## src/rtl/message_writer.sv

```systemverilog
// Write side of the message memory: turns button edges into single-cycle
// write strobes, runs a full-memory clear, and tracks how full the message is.
module message_writer #(
   parameter int              DEPTH      = 16,
   parameter int              AW         = 4,
   parameter int              DW         = 4,
   parameter logic [DW-1:0]   CLEAR_CHAR = '0
) (
   input  logic          clk,
   input  logic          reset,
   input  logic          btn_write,
   input  logic          btn_clear,
   input  logic [DW-1:0] data_in,
   output logic          wr_en,
   output logic [AW-1:0] wr_addr,
   output logic [DW-1:0] wr_data,
   output logic [AW-1:0] wr_ptr,
   output logic          busy,
   output logic          msg_full,
   output logic [1:0]    state_dbg
);

   typedef enum logic [1:0] {
      S_IDLE  = 2'd0,
      S_WRITE = 2'd1,
      S_CLEAR = 2'd2
   } state_t;

   localparam logic [AW:0]   FILL_MAX  = (AW+1)'(DEPTH);
   localparam logic [AW:0]   FILL_LAST = (AW+1)'(DEPTH - 1);
   localparam logic [AW-1:0] CLR_LAST  = AW'(DEPTH - 1);

   state_t        state_q, state_d;
   logic          btn_w_q, btn_c_q;
   logic [DW-1:0] data_q, data_d;
   logic [AW-1:0] ptr_q, ptr_d;
   logic [AW:0]   fill_q, fill_d;
   logic          full_q, full_d;
   logic [AW-1:0] clr_q, clr_d;
   logic [AW-1:0] addr_hold_q, addr_hold_d;
   logic [DW-1:0] data_hold_q, data_hold_d;
   logic          edge_w, edge_c;

   assign edge_w    = btn_write & ~btn_w_q;
   assign edge_c    = btn_clear & ~btn_c_q;
   assign wr_ptr    = ptr_q;
   assign busy      = (state_q == S_CLEAR);
   assign msg_full  = full_q;
   assign state_dbg = state_q;

   always_ff @(posedge clk or negedge reset) begin
      if (!reset) begin
         state_q     <= S_IDLE;
         btn_w_q     <= 1'b1;
         btn_c_q     <= 1'b1;
         data_q      <= '0;
         ptr_q       <= '0;
         fill_q      <= '0;
         full_q      <= 1'b0;
         clr_q       <= '0;
         addr_hold_q <= '0;
         data_hold_q <= '0;
      end else begin
         state_q     <= state_d;
         btn_w_q     <= btn_write;
         btn_c_q     <= btn_clear;
         data_q      <= data_d;
         ptr_q       <= ptr_d;
         fill_q      <= fill_d;
         full_q      <= full_d;
         clr_q       <= clr_d;
         addr_hold_q <= addr_hold_d;
         data_hold_q <= data_hold_d;
      end
   end

   always_comb begin
      state_d = state_q;
      data_d  = data_q;
      ptr_d   = ptr_q;
      fill_d  = fill_q;
      full_d  = full_q;
      clr_d   = clr_q;
      wr_en   = 1'b0;
      wr_addr = addr_hold_q;
      wr_data = data_hold_q;

      case (state_q)
         S_IDLE: begin
            // A clear edge wins; a simultaneous write edge is dropped.
            if (edge_c) begin
               state_d = S_CLEAR;
               clr_d   = '0;
            end else if (edge_w) begin
               state_d = S_WRITE;
               data_d  = data_in;
            end
         end
         S_WRITE: begin
            wr_en   = 1'b1;
            wr_addr = ptr_q;
            wr_data = data_q;
            ptr_d   = ptr_q + 1'b1;
            if (fill_q != FILL_MAX) fill_d = fill_q + 1'b1;
            full_d  = full_q | (fill_q == FILL_LAST);
            clr_d   = '0;
            // A clear edge arriving during the write is honoured afterwards.
            state_d = edge_c ? S_CLEAR : S_IDLE;
         end
         S_CLEAR: begin
            wr_en   = 1'b1;
            wr_addr = clr_q;
            wr_data = CLEAR_CHAR;
            clr_d   = clr_q + 1'b1;
            if (clr_q == CLR_LAST) begin
               state_d = S_IDLE;
               ptr_d   = '0;
               fill_d  = '0;
               full_d  = 1'b0;
            end
         end
         default: state_d = S_IDLE;
      endcase

      addr_hold_d = wr_addr;
      data_hold_d = wr_data;
   end

endmodule

```

## config.mk

```make
export PLATFORM = asap7
export DESIGN_NAME = message_writer
export DESIGN_NICKNAME = d
export VERILOG_FILES = /design/src/rtl/message_writer.sv
export SDC_FILE = /design/constraint.sdc
export NUM_CORES = 1
export LEC_CHECK = 0
export ABC_AREA = 1
export CAP_MARGIN = 20
export CORE_ASPECT_RATIO = 0.7
export CORE_MARGIN = 2
export CORE_UTILIZATION = 45
export CORNER = BC
export CTS_BUF_LIST = BUFx8_ASAP7_75t_R
export DETAILED_ROUTE_END_ITERATION = 7
export DONT_BUFFER_PORTS = 1
export PLACE_DENSITY = 0.62
export SLEW_MARGIN = 30
export SYNTH_ARGS = -nofsm -noshare
export SYNTH_HDL_FRONTEND = slang
export SYNTH_SLANG_ARGS = --single-unit
```

## constraint.sdc

```tcl
# times in ps, capacitances in fF
create_clock -name clk -period 520 [get_ports clk]
set_clock_uncertainty 5 [all_clocks]
set_input_delay 26 -clock clk [delete_from_list [all_inputs] [get_ports clk]]
set_output_delay 26 -clock clk [all_outputs]
set_load 2 [all_outputs]
```

## asap7_excerpts/config.mk

```make
# Some lines of asap7/config.mk
# The design's config.mk overrides what is set with ?=.
export DONT_USE_CELLS          = *x1p*_ASAP7* *xp*_ASAP7*
export DONT_USE_CELLS          += SDF* ICG*
export IO_PLACER_H             ?= M4
export IO_PLACER_V             ?= M5
export MIN_ROUTING_LAYER       ?= M2
export MIN_CLK_ROUTING_LAYER   ?= M4
export MAX_ROUTING_LAYER       ?= M7
```

## asap7_excerpts/tech.lef

```lef
# Some lines of asap7/lef/asap7_tech_1x_201209.lef
LAYER M1
  TYPE ROUTING ;
  DIRECTION VERTICAL ;
  PITCH 0.036 ;
  WIDTH 0.018 ;
END M1
LAYER M2
  TYPE ROUTING ;
  DIRECTION HORIZONTAL ;
  WIDTH 0.018 ;
  PITCH 0.045 0.036 ;
END M2
LAYER M3
  TYPE ROUTING ;
  DIRECTION VERTICAL ;
  PITCH 0.036 ;
  WIDTH 0.018 ;
END M3
LAYER M4
  TYPE ROUTING ;
  DIRECTION HORIZONTAL ;
  PITCH 0.048 ;
  WIDTH 0.024 ;
END M4
LAYER M5
  TYPE ROUTING ;
  DIRECTION VERTICAL ;
  PITCH 0.048 ;
  WIDTH 0.024 ;
END M5
LAYER M6
  TYPE ROUTING ;
  DIRECTION HORIZONTAL ;
  PITCH 0.064 ;
  WIDTH 0.032 ;
END M6
LAYER M7
  TYPE ROUTING ;
  DIRECTION VERTICAL ;
  PITCH 0.064 ;
  WIDTH 0.032 ;
  TYPE ROUTING ;
  DIRECTION VERTICAL ;
END M7
# Some lines of asap7/lef/asap7sc7p5t_28_R_1x_220121a.lef
SITE asap7sc7p5t
  CLASS CORE ;
  SIZE 0.054 BY 0.270 ;
END asap7sc7p5t
```

## asap7_excerpts/setRC.tcl

```tcl
# Some lines of asap7/setRC.tcl
# kohm/um and fF/um, for estimates until the routed wires are extracted.
set_layer_rc -layer M2 -resistance 4.62311E-02 -capacitance 1.84542E-01
set_layer_rc -layer M3 -resistance 3.63251E-02 -capacitance 1.53955E-01
set_layer_rc -layer M4 -resistance 2.03083E-02 -capacitance 1.89434E-01
set_layer_rc -layer M5 -resistance 1.93005E-02 -capacitance 1.71593E-01
set_layer_rc -layer M6 -resistance 1.18619E-02 -capacitance 1.76146E-01
set_layer_rc -layer M7 -resistance 1.25311E-02 -capacitance 1.47030E-01
set_wire_rc -signal -resistance 3.23151E-02 -capacitance 1.73323E-01
set_wire_rc -clock -resistance 5.13971E-02 -capacitance 1.44549E-01
```

## asap7_excerpts/cells.lib

```liberty
/* Excerpt of the cell library that the flow read, with its values unchanged. It holds, for a
   selection of cell families, the type with the most instances after synthesis of run 1. It also
   covers part of the worst setup path after layout of run 1. Some of that path's arcs have their
   delay table, with only the index points near the path's slews and loads. Where several tables fit
   an arc's edges, the slowest sets its delay; tables that set no delay on this path are left out.
   The other tables are samples, cut to their first index points. Units and nominal conditions, the
   same in each file, are given once. Everything else is left out. */
/* asap7/lib/NLDM/asap7sc7p5t_INVBUF_RVT_FF_nldm_220122.lib.gz */
library (asap7sc7p5t_INVBUF_RVT_FF_nldm_211120) {
  delay_model : table_lookup;
  capacitive_load_unit (1,ff);
  leakage_power_unit : "1pW";
  time_unit : "1ps";
  voltage_unit : "1V";
  nom_temperature : 0;
  nom_voltage : 0.77;
  operating_conditions (PVT_0P77V_0C) {
    process : 1;
    temperature : 0;
    voltage : 0.77;
  }
  lu_table_template (delay_template_7x7_x1) {
    variable_1 : input_net_transition;
    variable_2 : total_output_net_capacitance;
  }
  cell (INVx2_ASAP7_75t_R) {
    area : 0.05832;
    pin (Y) {
      direction : output;
      function : "!A";
      timing () {
        related_pin : "A";
        timing_sense : negative_unate;
        timing_type : combinational;
        cell_fall (delay_template_7x7_x1) {
          index_1 ("40, 80");
          index_2 ("5.76, 11.52, 23.04");
          values ( \
            "18.3764, 26.9845, 40.8532", \
            "23.5895, 35.3561, 52.8341" \
          );
        }
      }
    }
    pin (A) {
      direction : input;
      capacitance : 1.32045;
    }
  }
}
/* asap7/lib/NLDM/asap7sc7p5t_OA_RVT_FF_nldm_211120.lib.gz */
library (asap7sc7p5t_OA_RVT_FF_nldm_211120) {
  lu_table_template (delay_template_7x7_x1) {
    variable_1 : input_net_transition;
    variable_2 : total_output_net_capacitance;
  }
  power_lut_template (power_template_7x7_x1) {
    variable_1 : input_transition_time;
    variable_2 : total_output_net_capacitance;
  }
  cell (OA22x2_ASAP7_75t_R) {
    area : 0.1458;
    pin (Y) {
      direction : output;
      function : "(A1 * B1) + (A1 * B2) + (A2 * B1) + (A2 * B2)";
      timing () {
        related_pin : "A1";
        timing_sense : positive_unate;
        timing_type : combinational;
        when : "(!A2 * B1 * !B2)";
        cell_rise (delay_template_7x7_x1) {
          index_1 ("80, 160, 320");
          index_2 ("1.44, 2.88, 5.76");
          values ( \
            "31.3599, 34.0169, 38.4617", \
            "38.9381, 41.7909, 46.3177", \
            "48.49, 51.7021, 56.5916" \
          );
        }
      }
    }
    pin (A1) {
      direction : input;
      capacitance : 0.610814;
    }
    pin (A2) {
      direction : input;
      capacitance : 0.649591;
    }
    pin (B1) {
      direction : input;
      capacitance : 0.563203;
    }
    pin (B2) {
      direction : input;
      capacitance : 0.618206;
    }
  }
  cell (OAI21x1_ASAP7_75t_R) {
    area : 0.11664;
    leakage_power () {
      value : 91.5746;
    }
    pin (Y) {
      direction : output;
      function : "(!A1 * !A2) + (!B)";
      internal_power () {
        related_pin : "B";
        when : "(!A1 * A2)";
        rise_power (power_template_7x7_x1) {
          index_1 ("5, 10, 20");
          index_2 ("0.72, 1.44, 2.88");
          values ( \
            "0.448331, 0.457, 0.469057", \
            "0.437945, 0.443176, 0.454229", \
            "0.438069, 0.442039, 0.446175" \
          );
        }
      }
    }
    pin (A1) {
      direction : input;
      capacitance : 1.23921;
    }
    pin (A2) {
      direction : input;
      capacitance : 1.07892;
    }
    pin (B) {
      direction : input;
      capacitance : 1.37889;
    }
  }
}
/* asap7/lib/NLDM/asap7sc7p5t_SIMPLE_RVT_FF_nldm_211120.lib.gz */
library (asap7sc7p5t_SIMPLE_RVT_FF_nldm_250407) {
  lu_table_template (delay_template_7x7) {
    variable_1 : input_net_transition;
    variable_2 : total_output_net_capacitance;
  }
  cell (NAND2x1_ASAP7_75t_R) {
    area : 0.08748;
    cell_leakage_power : 73.0228;
    leakage_power () {
      value : 73.0228;
    }
    pin (Y) {
      direction : output;
      function : "(!A) + (!B)";
      timing () {
        related_pin : "B";
        timing_sense : negative_unate;
        timing_type : combinational;
        cell_rise (delay_template_7x7) {
          index_1 ("20, 40");
          index_2 ("11.52, 23.04");
          values ( \
            "40.2995, 70.6058", \
            "47.2529, 77.6117" \
          );
        }
      }
    }
    pin (A) {
      direction : input;
      capacitance : 1.07898;
    }
    pin (B) {
      direction : input;
      capacitance : 1.08055;
    }
  }
}
/* asap7/lib/NLDM/asap7sc7p5t_SEQ_RVT_FF_nldm_220123.lib */
library (asap7sc7p5t_SEQ_RVT_FF_nldm_220123) {
  lu_table_template (delay_template_7x7) {
    variable_1 : input_net_transition;
    variable_2 : total_output_net_capacitance;
  }
  power_lut_template (passive_power_template_7x1) {
    variable_1 : input_transition_time;
  }
  cell (DFFASRHQNx1_ASAP7_75t_R) {
    area : 0.37908;
    leakage_power () {
      value : 190.671;
    }
    pin (QN) {
      direction : output;
      function : "IQN";
      timing () {
        related_pin : "CLK";
        timing_sense : non_unate;
        timing_type : rising_edge;
        cell_rise (delay_template_7x7) {
          index_1 ("10, 20");
          index_2 ("5.76, 11.52");
          values ( \
            "57.5094, 74.0094", \
            "60.2201, 76.7139" \
          );
        }
      }
    }
    pin (CLK) {
      direction : input;
      capacitance : 0.503152;
      internal_power () {
        when : "(!D * !RESETN * !SETN * !QN)";
        rise_power (passive_power_template_7x1) {
          index_1 ("5, 10");
          values ( \
            "0.3345, 0.32966" \
          );
        }
      }
    }
    pin (D) {
      direction : input;
      capacitance : 0.623429;
    }
    pin (RESETN) {
      direction : input;
      capacitance : 0.802909;
    }
    pin (SETN) {
      direction : input;
      capacitance : 1.16446;
    }
    ff (IQN,IQNN) {
      clear : "!SETN";
      clocked_on : "CLK";
      next_state : "!D";
      preset : "!RESETN";
    }
  }
}
```

Cells and area after synthesis of run 1, for the excerpt's cell types:

Instances and area
* DFFASRHQNx1: number 30, area of all instances 11.372 µm²
* NAND2x1: number 24, area of all instances 2.100 µm²
* OAI21x1: number 22, area of all instances 2.566 µm²
* OA22x2: number 2, area of all instances 0.292 µm²
* INVx2: number 2, area of all instances 0.117 µm²
* types not in the excerpt (18): number 73, area of all instances 7.188 µm²
* all cells: number 153, area of all instances 23.634 µm²

Cell delays on the worst setup path of the routed design of run 1:

With extracted wires. A load is pins plus wire; the timer also models wire resistance, so a delay can differ from the table's value at that load.

* path kind: register to output
* clock arrival at the launching flip-flop: 35.8 ps

Arcs
* DFFASRHQNx1: arc CLK->QN, edge in and out rise->rise, input wire delay 0.0 ps, input transition 11.0 ps, load 8.20 fF, cell delay 64.3 ps, arrival at the output 100.1 ps
* INVx2: arc A->Y, edge in and out rise->fall, input wire delay 0.6 ps, input transition 59.9 ps, load 7.39 fF, cell delay 23.5 ps, arrival at the output 124.2 ps
* NAND2x1: arc B->Y, edge in and out fall->rise, input wire delay 0.5 ps, input transition 32.4 ps, load 12.88 fF, cell delay 46.5 ps, arrival at the output 171.2 ps
* OA22x2: arc A1->Y, edge in and out rise->rise, input wire delay 3.1 ps, input transition 88.7 ps, load 1.53 fF, cell delay 32.3 ps, arrival at the output 206.6 ps
* OAI21x1: arc B->Y, edge in and out rise->fall, input wire delay 0.1 ps, input transition 10.7 ps, load 3.16 fF, cell delay 12.8 ps, arrival at the output 219.6 ps

* arrival: 220.2 ps
* required time: 489.0 ps
* slack: 268.8 ps

==> impl_metrics.yaml, run 1 <==
run_status:
  run_status: "finished, violations left"
  violations: "hold timing"
floorplanning:
  initial_core_utilization: 0.485
  row_count: 21
  floorplan.die_area_sq_um: 127
  die_height_microns: 10.1
  floorplan.core_area_sq_um: 48.7
  floorplan.io_pins: 25
  die_w_microns: 12.7
setup_path:
  timing_worst_setup_path_type: "register to primary output"
  critical-path-max-stage-delay_ps: 64
  cp_data_required_time_ps: 489
  critical_path_arrival_ps: 220
  setup_crit_end_kind: "primary output"
  cp-start-kind: "register"
  cpMaxStageDelayCell: "DFFASRHQNx1"
  crit_path_max_fanout: 11
  critical_path.cell_chain: "INVx2 > NAND2x1 > OA22x2 > OAI21x1"
synth:
  synthesis.yosys.warnings: 1
  yosysTopAreaCellShare: 0.481
  number_of_instances_in_the_synthesized_netlist: 153
  ys_seq_elements: 30
  synth.lib_cells_used.distinct: 23
  post-synth-top-area-cell: "DFFASRHQNx1"
  synth.avg_cell_area_sq_um: 0.154
  mappedNetlistArea_sq_um: 23.6
  synth_area_leaders: "DFFASRHQNx1, OAI21x1, NAND2x1"
  synth-seq-area-share: 0.481
route:
  route.detailed.drc: 0
  first_drt_pass_iteration_count: 2
  post_drt_wl_per_cell_microns: 1.84
  route.vias.total: 1536
  final_antenna_net_count: 0
  drtIter0Drc: 84
  via_per_inst: 6.40
  routed_wl_microns: 442
clock_tree:
  clock_tree.htree_level_count: 2
  cts_made_buffers: 5
  ctsRootBufferMaster: "BUFx8"
  clkSlewWorstSetupHoldPaths_ps: 11
  cts_num_sinks: 30
  clk-insertion-delay-late_ps: 36
  clock_path_buffers: 2
  tritoncts: "done"
  cts.repair.resized: 0
timing:
  worst_slack_ps: 269
  setup_viol_count_final: 0
  max_slew_margin: 0.678
  grt_setup_unrepaired: "no"
  period_share: 0.483
  fmax_mhz: 3980
  fin_tns_setup_ps: 0
  fin_worst_hold_slack_ps: -1.44
  worst_slew_pin_slew_ps: 103
  report.final.hold_viol_count: 7
  maxSlewViolCount: 0
  min_period_ps: 251
pwr:
  peakVddDrop_mv: 3.94
  power-per-cell-area_nw_per_um2: 14600
  power.leakage_uw: 0.0120
global_route:
  track_usage: 0.0450
  grt_first_pass_wirelength_microns: 719
  grt.overflow.total: 0
  grt_max_degree: 31
  first_global_vias: 1399
finish:
  layout-area-overhead-vs-synth_pct: 17.6
  final_layout_size_suffix_gt1_frac: 0.167
  layout_common_cells: "DFFASRHQNx1, TIEHIx1, NAND2x1"
  layout.cells.non_filler: 240
  finish.utilization: 0.571
  design_area_sq_um: 27.8
  antenna_cells_inserted: 0
  final_net_count: 205
placed_design:
  dpl-instance-area_sq_um: 25.8
  dpl.hpwl_microns: 344
  preCtsSetupSlack_ps: 285
  dp.cells: 221
  placement.io_buffers: 0
  gp_congestion: 0.523
worst_hold_path:
  min_path_type: "input pin to asynchronous set/reset pin"
run:
  cap_viol_max_count: 0
-- layout make-up --
cell class	count	area (sq um)
inverter	19	0.962
timing repair buffer	11	0.802
fill	258	20.9
sequential	30	11.4
clock inverter	2	0.102
multi-input combinational	100	11.0
tie	30	1.31
tap	42	1.22
clock buffer	6	1.05
-- state kept, by name, indices dropped and copies added (netlist names), 2 cells and up --
name,count
addr_hold_q,4
clr_q,4
data_hold_q,4
data_q,4
fill_q,5
state_dbg,2
wr_ptr,4
-- stage by stage --
stage | hold slack (ps) | power, uW
2_1_floorplan | -4.79 | 308
3_3_place_gp | 2.77 | 320
3_5_place_dp | 2.79 | 322
4_1_cts | 1.34 | 410
5_1_grt | 1.51 | 424
6_report | -1.44 | 407
-- power breakdown --
group	switching [uW]	total, uW	internal, uW
Combinational	121	178	57.2
Sequential	31.7	144	112
Clock	32.0	85.0	53.0
-- critical path: cells and delay by family, from the launching register on --
kind | cells | cell delay [ps]
AND/OR/NAND/NOR | 1 | 47
AO/OA/AOI/OAI | 2 | 45
buffers and inverters | 1 | 24
flip-flops | 1 | 64
-- path summary, 6_finish.rpt --
kind	slack, ps	startpoint	end	depth (start not counted)
setup / recovery	269	state_dbg[1]$_DFFE_PN0P_	wr_addr[3]	4
min in group clk	0.9	data_in[3]	data_q[3]$_DFFE_PN0P_	3
hold reg to reg	34	msg_full$_DFFE_PN0P_	msg_full$_DFFE_PN0P_	1
max in group asynchronous	460	reset	btn_w_q$_DFF_PN1_	1
hold / removal	-1	reset	data_hold_q[0]$_DFF_PN0_	1
setup reg to reg	284	state_dbg[1]$_DFFE_PN0P_	fill_q[4]$_DFFE_PN0P_	5
-- Yosys cell counts (all sizes together) --
master     count
NAND2         25
OAI22          4
OA21           2
AND3           3
INV           19
NAND3         10
NOR3           1
BUF            3
OA22           2
NOR2          14
OAI21         22
AO21           5
XNOR2          1
AO22           2
DFFASRHQN     30
AND2           5
AOI21          4
TIEHI          1
-- per-layer routing --
layer | part of all wire | track usage | wire [microns]
M2 | 0.38 | 0.0970 | 168
M7 | 0 | 0 | 0
M4 | 0.11 | 0.0266 | 49
M5 | 0.043 | 0.0154 | 19
M3 | 0.46 | 0.0824 | 204
M6 | 0 | 0 | 0
-- cell families (layout without fill, tap and decap cells) --
family          Yosys count  after routing  synth area share
compound gates           41             41             0.204
xor+xnor                  1              1           0.00679
buf+inv                  22             38            0.0531
flops                    30             30             0.481
other cells               1             30           0.00185
simple gates             58             58             0.254
-- repair_timing --
action                     CTS  global route
setup endpoints to repair    0             0
hold endpoints to repair    37             0
setup buffers                0             0
hold buffers                11             0
Power figures use the tool's default switching activity.
==> inputs of run 2 (changes only) <==
--- a/config.mk
+++ b/config.mk
@@ -14,7 +14,7 @@
 export CTS_BUF_LIST = BUFx8_ASAP7_75t_R
 export DETAILED_ROUTE_END_ITERATION = 7
 export DONT_BUFFER_PORTS = 1
-export PLACE_DENSITY = 0.62
+export PLACE_DENSITY = 0.64
 export SLEW_MARGIN = 30
 export SYNTH_ARGS = -nofsm -noshare
 export SYNTH_HDL_FRONTEND = slang
==> constraint.sdc (replaced) <==
# times in ps, capacitances in fF
create_clock -name clk -period 219 [get_ports clk]
set_clock_uncertainty 5 [all_clocks]
set_input_delay 10.95 -clock clk [delete_from_list [all_inputs] [get_ports clk]]
set_output_delay 10.95 -clock clk [all_outputs]
set_load 2 [all_outputs]
==> impl_metrics.yaml, run 2 (same netlist as run 1, synthesis figures left out) <==
run_status:
  run_status: "complete, no violations"
finish:
  final-seq-area_sq_um: 11.4
  largest_reg_flops: 5
  final_net_count: 221
  area_taken_by_multi_input_logic_gates_sq_um: 11.0
  layout_common_cells: "DFFASRHQNx1, TIEHIx1, NAND2x1, BUFx2, OAI21x1"
  antenna_cells_inserted: 0
  layout-area-overhead-vs-synth_pct: 22.7
  n_fill_cell: 266
  final_layout_size_suffix_gt1_frac: 0.229
  max_flop_register: "fill_q"
clock_tree:
  tritoncts: "done"
  clock_tree.htree_level_count: 2
  clk-insertion-delay-late_ps: 35
  clock_path_buffers: 2
  post_cts.repair.setup_buffers: 0
  cts_num_sinks: 30
  clkSlewWorstSetupHoldPaths_ps: 10
  cts_made_buffers: 5
  ctsRootBufferMaster: "BUFx8"
floorplanning:
  initial_core_utilization: 0.485
  floorplan.io_pins: 25
  floorplan.core_area_sq_um: 48.7
  die_height_microns: 10.1
  floorplan.die_area_sq_um: 127
  row_count: 21
  die_w_microns: 12.7
route:
  first_drt_pass_iteration_count: 3
  route.vias.total: 1555
  post_drt_wl_per_cell_microns: 1.76
  drtIter0Drc: 12
  dr_wl_m4_microns: 59
  m2Wirelength_microns: 173
  route.detailed.drc: 0
  final_antenna_net_count: 0
  wl_m3_microns: 198
  via_per_inst: 6.07
  routed_wl_microns: 451
setup_path:
  setup_crit_end_kind: "primary output"
  critical_path_arrival_ps: 193
  worst-r2r-setup-slack_ps: 27
  reg2reg_depth: 7
  timing_worst_setup_path_type: "register to primary output"
  cp_data_required_time_ps: 203
  cp-start-kind: "register"
  crit_path_max_fanout: 7
pwr:
  peakVddDrop_mv: 11.1
  power-per-cell-area_nw_per_um2: 34700
  power.leakage_uw: 0.0130
global_route:
  first_global_vias: 1442
  grt_max_degree: 20
  grt.overflow.total: 0
  track_usage: 0.0443
  grt_first_pass_wirelength_microns: 719
timing:
  worst_slew_pin_slew_ps: 83.5
  grt_setup_unrepaired: "no"
  max_slew_margin: 0.739
  fin_worst_hold_slack_ps: 1.08
  period_share: 0.956
  setup_viol_count_final: 0
  min_period_ps: 209
  maxSlewViolCount: 0
  fin_tns_setup_ps: 0
  report.final.hold_viol_count: 0
  fmax_mhz: 4780
worst_hold_path:
  min_path_type: "input pin to asynchronous set/reset pin"
run:
  cap_viol_max_count: 0
placed_design:
  placement.io_buffers: 0
  gp_congestion: 0.527
  dpl.hpwl_microns: 345
run 2: cell types whose count changed in the layout (fill, tap and decap cells not counted), sizes merged:
cell	previous run	this run
BUF	17	33
run 2: routing by layer:
layer,track usage,part of all wire
M2,0.0975,0.38
M3,0.0824,0.44
M4,0.0260,0.13
M5,0.0111,0.044
M6,0,0
M7,0,0
run 2: critical path, cell delays in order (launching register included):
cell and delay, ps:
DFFASRHQNx1 56, INVx2 24, NOR2x2 12, BUFx3 21
AO22x1 22, AO21x1 22
run 2: cell type report:
class | count | share of cell area
clock inverter | 2 | 0.00352
tap | 42 | 0.0422
tie | 30 | 0.0452
multi-input combinational | 100 | 0.378
clock buffer | 6 | 0.0362
sequential | 30 | 0.392
timing repair buffer | 27 | 0.0694
inverter | 19 | 0.0332
run 2: through the flow:
step	power (uW)	setup WS, ps	util	instance area (sq um)	std cells
after floorplan	731	38.9	-	24.9	182
after global placement	777	30.7	0.536	26.1	224
after detailed placement	782	27.3	0.536	26.1	224
after CTS	1010	6.72	0.596	29.0	256
after global routing	1040	1.84	0.596	29.0	256
final	1010	9.63	0.596	29.0	256
run 2: report_power, final:
| part | internal (uW) | switching (uW) |
|---|---|---|
| logic | 163 | 304 |
| clock network | 126 | 75.9 |
| registers | 267 | 69.5 |
| total | 556 | 449 |
run 2: worst paths after layout:
| kind | startpoint | to |
|---|---|---|
| setup / recovery | state_dbg[0]$_DFFE_PN0P_ | wr_addr[1] |
| hold / removal | reset | data_q[1]$_DFFE_PN0P_ |
| setup reg to reg | state_dbg[0]$_DFFE_PN0P_ | fill_q[4]$_DFFE_PN0P_ |
| hold reg to reg | msg_full$_DFFE_PN0P_ | msg_full$_DFFE_PN0P_ |
| max in group asynchronous | reset | clr_q[1]$_DFFE_PN0P_ |
| min in group clk | btn_write | btn_w_q$_DFF_PN1_ |
run 2: timing repair:
action	4_1_cts	5_1_grt
endpoints found under the hold margin	40	0
hold buffers	24	0
gates resized for setup	0	0
==> inputs of run 3 (changes only) <==
--- a/config.mk
+++ b/config.mk
@@ -9,12 +9,12 @@
 export CAP_MARGIN = 20
 export CORE_ASPECT_RATIO = 0.7
 export CORE_MARGIN = 2
-export CORE_UTILIZATION = 45
+export CORE_UTILIZATION = 58
 export CORNER = BC
 export CTS_BUF_LIST = BUFx8_ASAP7_75t_R
 export DETAILED_ROUTE_END_ITERATION = 7
 export DONT_BUFFER_PORTS = 1
-export PLACE_DENSITY = 0.64
+export PLACE_DENSITY = 0.79
 export SLEW_MARGIN = 30
 export SYNTH_ARGS = -nofsm -noshare
 export SYNTH_HDL_FRONTEND = slang
==> impl_metrics.yaml, run 3 (same netlist as run 1, synthesis figures left out) <==
timing:
  fmax_mhz: 4740
  max_slew_margin: 0.745
  setup_viol_count_final: 0
  fin_tns_setup_ps: 0
  report.final.hold_viol_count: 0
  grt_setup_unrepaired: "no"
  period_share: 0.963
  worst_slew_pin_slew_ps: 81.6
  maxSlewViolCount: 0
  min_period_ps: 211
setup_path:
  critical_path.reg2reg.endpoint: "fill_q[4]$_DFFE_PN0P_"
  crit_path_max_fanout: 7
  r2r-start: "state_dbg[1]$_DFFE_PN0P_"
  worst-r2r-setup-slack_ps: 20
  reg2reg_depth: 5
  cp_data_required_time_ps: 203
  setup_crit_end_kind: "primary output"
  cp-start-kind: "register"
  critical_path_arrival_ps: 195
  timing_worst_setup_path_type: "register to primary output"
route:
  final_antenna_net_count: 0
  route.vias.total: 1594
  post_drt_wl_per_cell_microns: 1.87
  via_per_inst: 6.30
  routed_wl_microns: 474
  first_drt_pass_iteration_count: 3
  drtIter0Drc: 39
  route.detailed.drc: 0
floorplanning:
  initial_core_utilization: 0.609
  floorplan.core_area_sq_um: 38.8
  floorplan.die_area_sq_um: 109
  floorplan.io_pins: 25
  die_w_microns: 11.6
  die_height_microns: 9.34
  row_count: 19
clock_tree:
  tritoncts: "done"
  clkSlewWorstSetupHoldPaths_ps: 11
  clock_path_buffers: 2
  clock_tree.htree_level_count: 2
  ctsRootBufferMaster: "BUFx8"
  cts_made_buffers: 5
  cts_num_sinks: 30
  clk-insertion-delay-late_ps: 36
finish:
  max_flop_register: "fill_q"
  final_net_count: 222
  antenna_cells_inserted: 0
  finish.utilization: 0.747
  final_layout_size_suffix_gt1_frac: 0.233
  largest_reg_flops: 5
  layout-area-overhead-vs-synth_pct: 22.5
  layout_common_cells: "DFFASRHQNx1, TIEHIx1, BUFx2"
run_status:
  run_status: "complete, no violations"
run:
  cap_viol_max_count: 0
global_route:
  track_usage: 0.0554
  grt_first_pass_wirelength_microns: 755
  grt_max_degree: 24
  grt.overflow.total: 0
  first_global_vias: 1506
placed_design:
  gp_congestion: 0.553
  placement.io_buffers: 0
  dpl.hpwl_microns: 341
pwr:
  peakVddDrop_mv: 9.73
  power.leakage_uw: 0.0130
  power-per-cell-area_nw_per_um2: 34800
worst_hold_path:
  min_path_type: "input pin to asynchronous set/reset pin"
==> run 3: changes by cell type in the layout (fill, tap and decap cells not counted), sizes merged <==
| cell | change |
|---|---|
| BUF | +1 |
==> run 3: metal layers <==
layer	global-route usage	vias up	wire length (microns)
M7	0	-	0
M6	0	0	0
M5	0.0209	0	25
M4	0.0348	25	67
M3	0.106	109	226
M2	0.111	870	155
M1	-	590	-
==> run 3: area by class of cell <==
| cell class | count | area, sq um |
|---|---|---|
| tie cells | 30 | 1.31 |
| multi-input cells | 100 | 11.0 |
| repair buffers | 28 | 2.08 |
| clock inverters | 2 | 0.102 |
| flip-flops and latches | 30 | 11.4 |
| fillers | 193 | 9.83 |
| inverters | 19 | 0.962 |
| well taps | 38 | 1.11 |
| clock buffers | 6 | 1.05 |
==> run 3: power by group <==
| part | internal, uW | leakage, uW | switching (uW) |
|---|---|---|---|
| Clock | 126 | 0.000962 | 75.6 |
| Combinational | 163 | 0.00877 | 306 |
| Sequential | 267 | 0.00327 | 70.4 |
==> run 3: worst max-delay path by stage <==
stage	from	to	slack [ps]	cells after the start
floorplan	state_dbg[0]$_DFFE_PN0P_	fill_q[4]$_DFFE_PN0P_	39	7
global placement	state_dbg[0]$_DFFE_PN0P_	fill_q[4]$_DFFE_PN0P_	27	7
detailed placement	state_dbg[1]$_DFFE_PN0P_	fill_q[4]$_DFFE_PN0P_	23	5
CTS	state_dbg[0]$_DFFE_PN0P_	wr_addr[2]	6	5
global route	state_dbg[0]$_DFFE_PN0P_	wr_addr[2]	0.5	5
finish	state_dbg[0]$_DFFE_PN0P_	wr_addr[2]	8	5
==> run 3: metrics by stage <==
stage	total power (uW)	std cells	setup WS [ps]	area [sq um]	hold WS, ps
after floorplan	731	182	38.9	24.9	-19.8
after global placement	772	220	27.3	26.0	-12.9
after detailed placement	780	220	23.2	26.0	-12.5
after CTS	1010	253	6.17	29.0	2.79
after global routing	1040	253	0.465	29.0	4.53
final	1010	253	8.11	29.0	3.06
==> run 3: what timing repair did <==
| action | CTS | global route |
|---|---|---|
| hold buffers | 25 | 0 |
| resized for setup | 0 | 0 |
| endpoints found under the hold margin | 40 | 0 |
| setup buffers | 0 | 0 |
==> run 3: critical path: stages, from the launching register on <==
cell and delay (ps):
DFFASRHQNx1 56, INVx2 24, NOR2x2 12, BUFx3 21, AO22x1 22, AO21x1 22
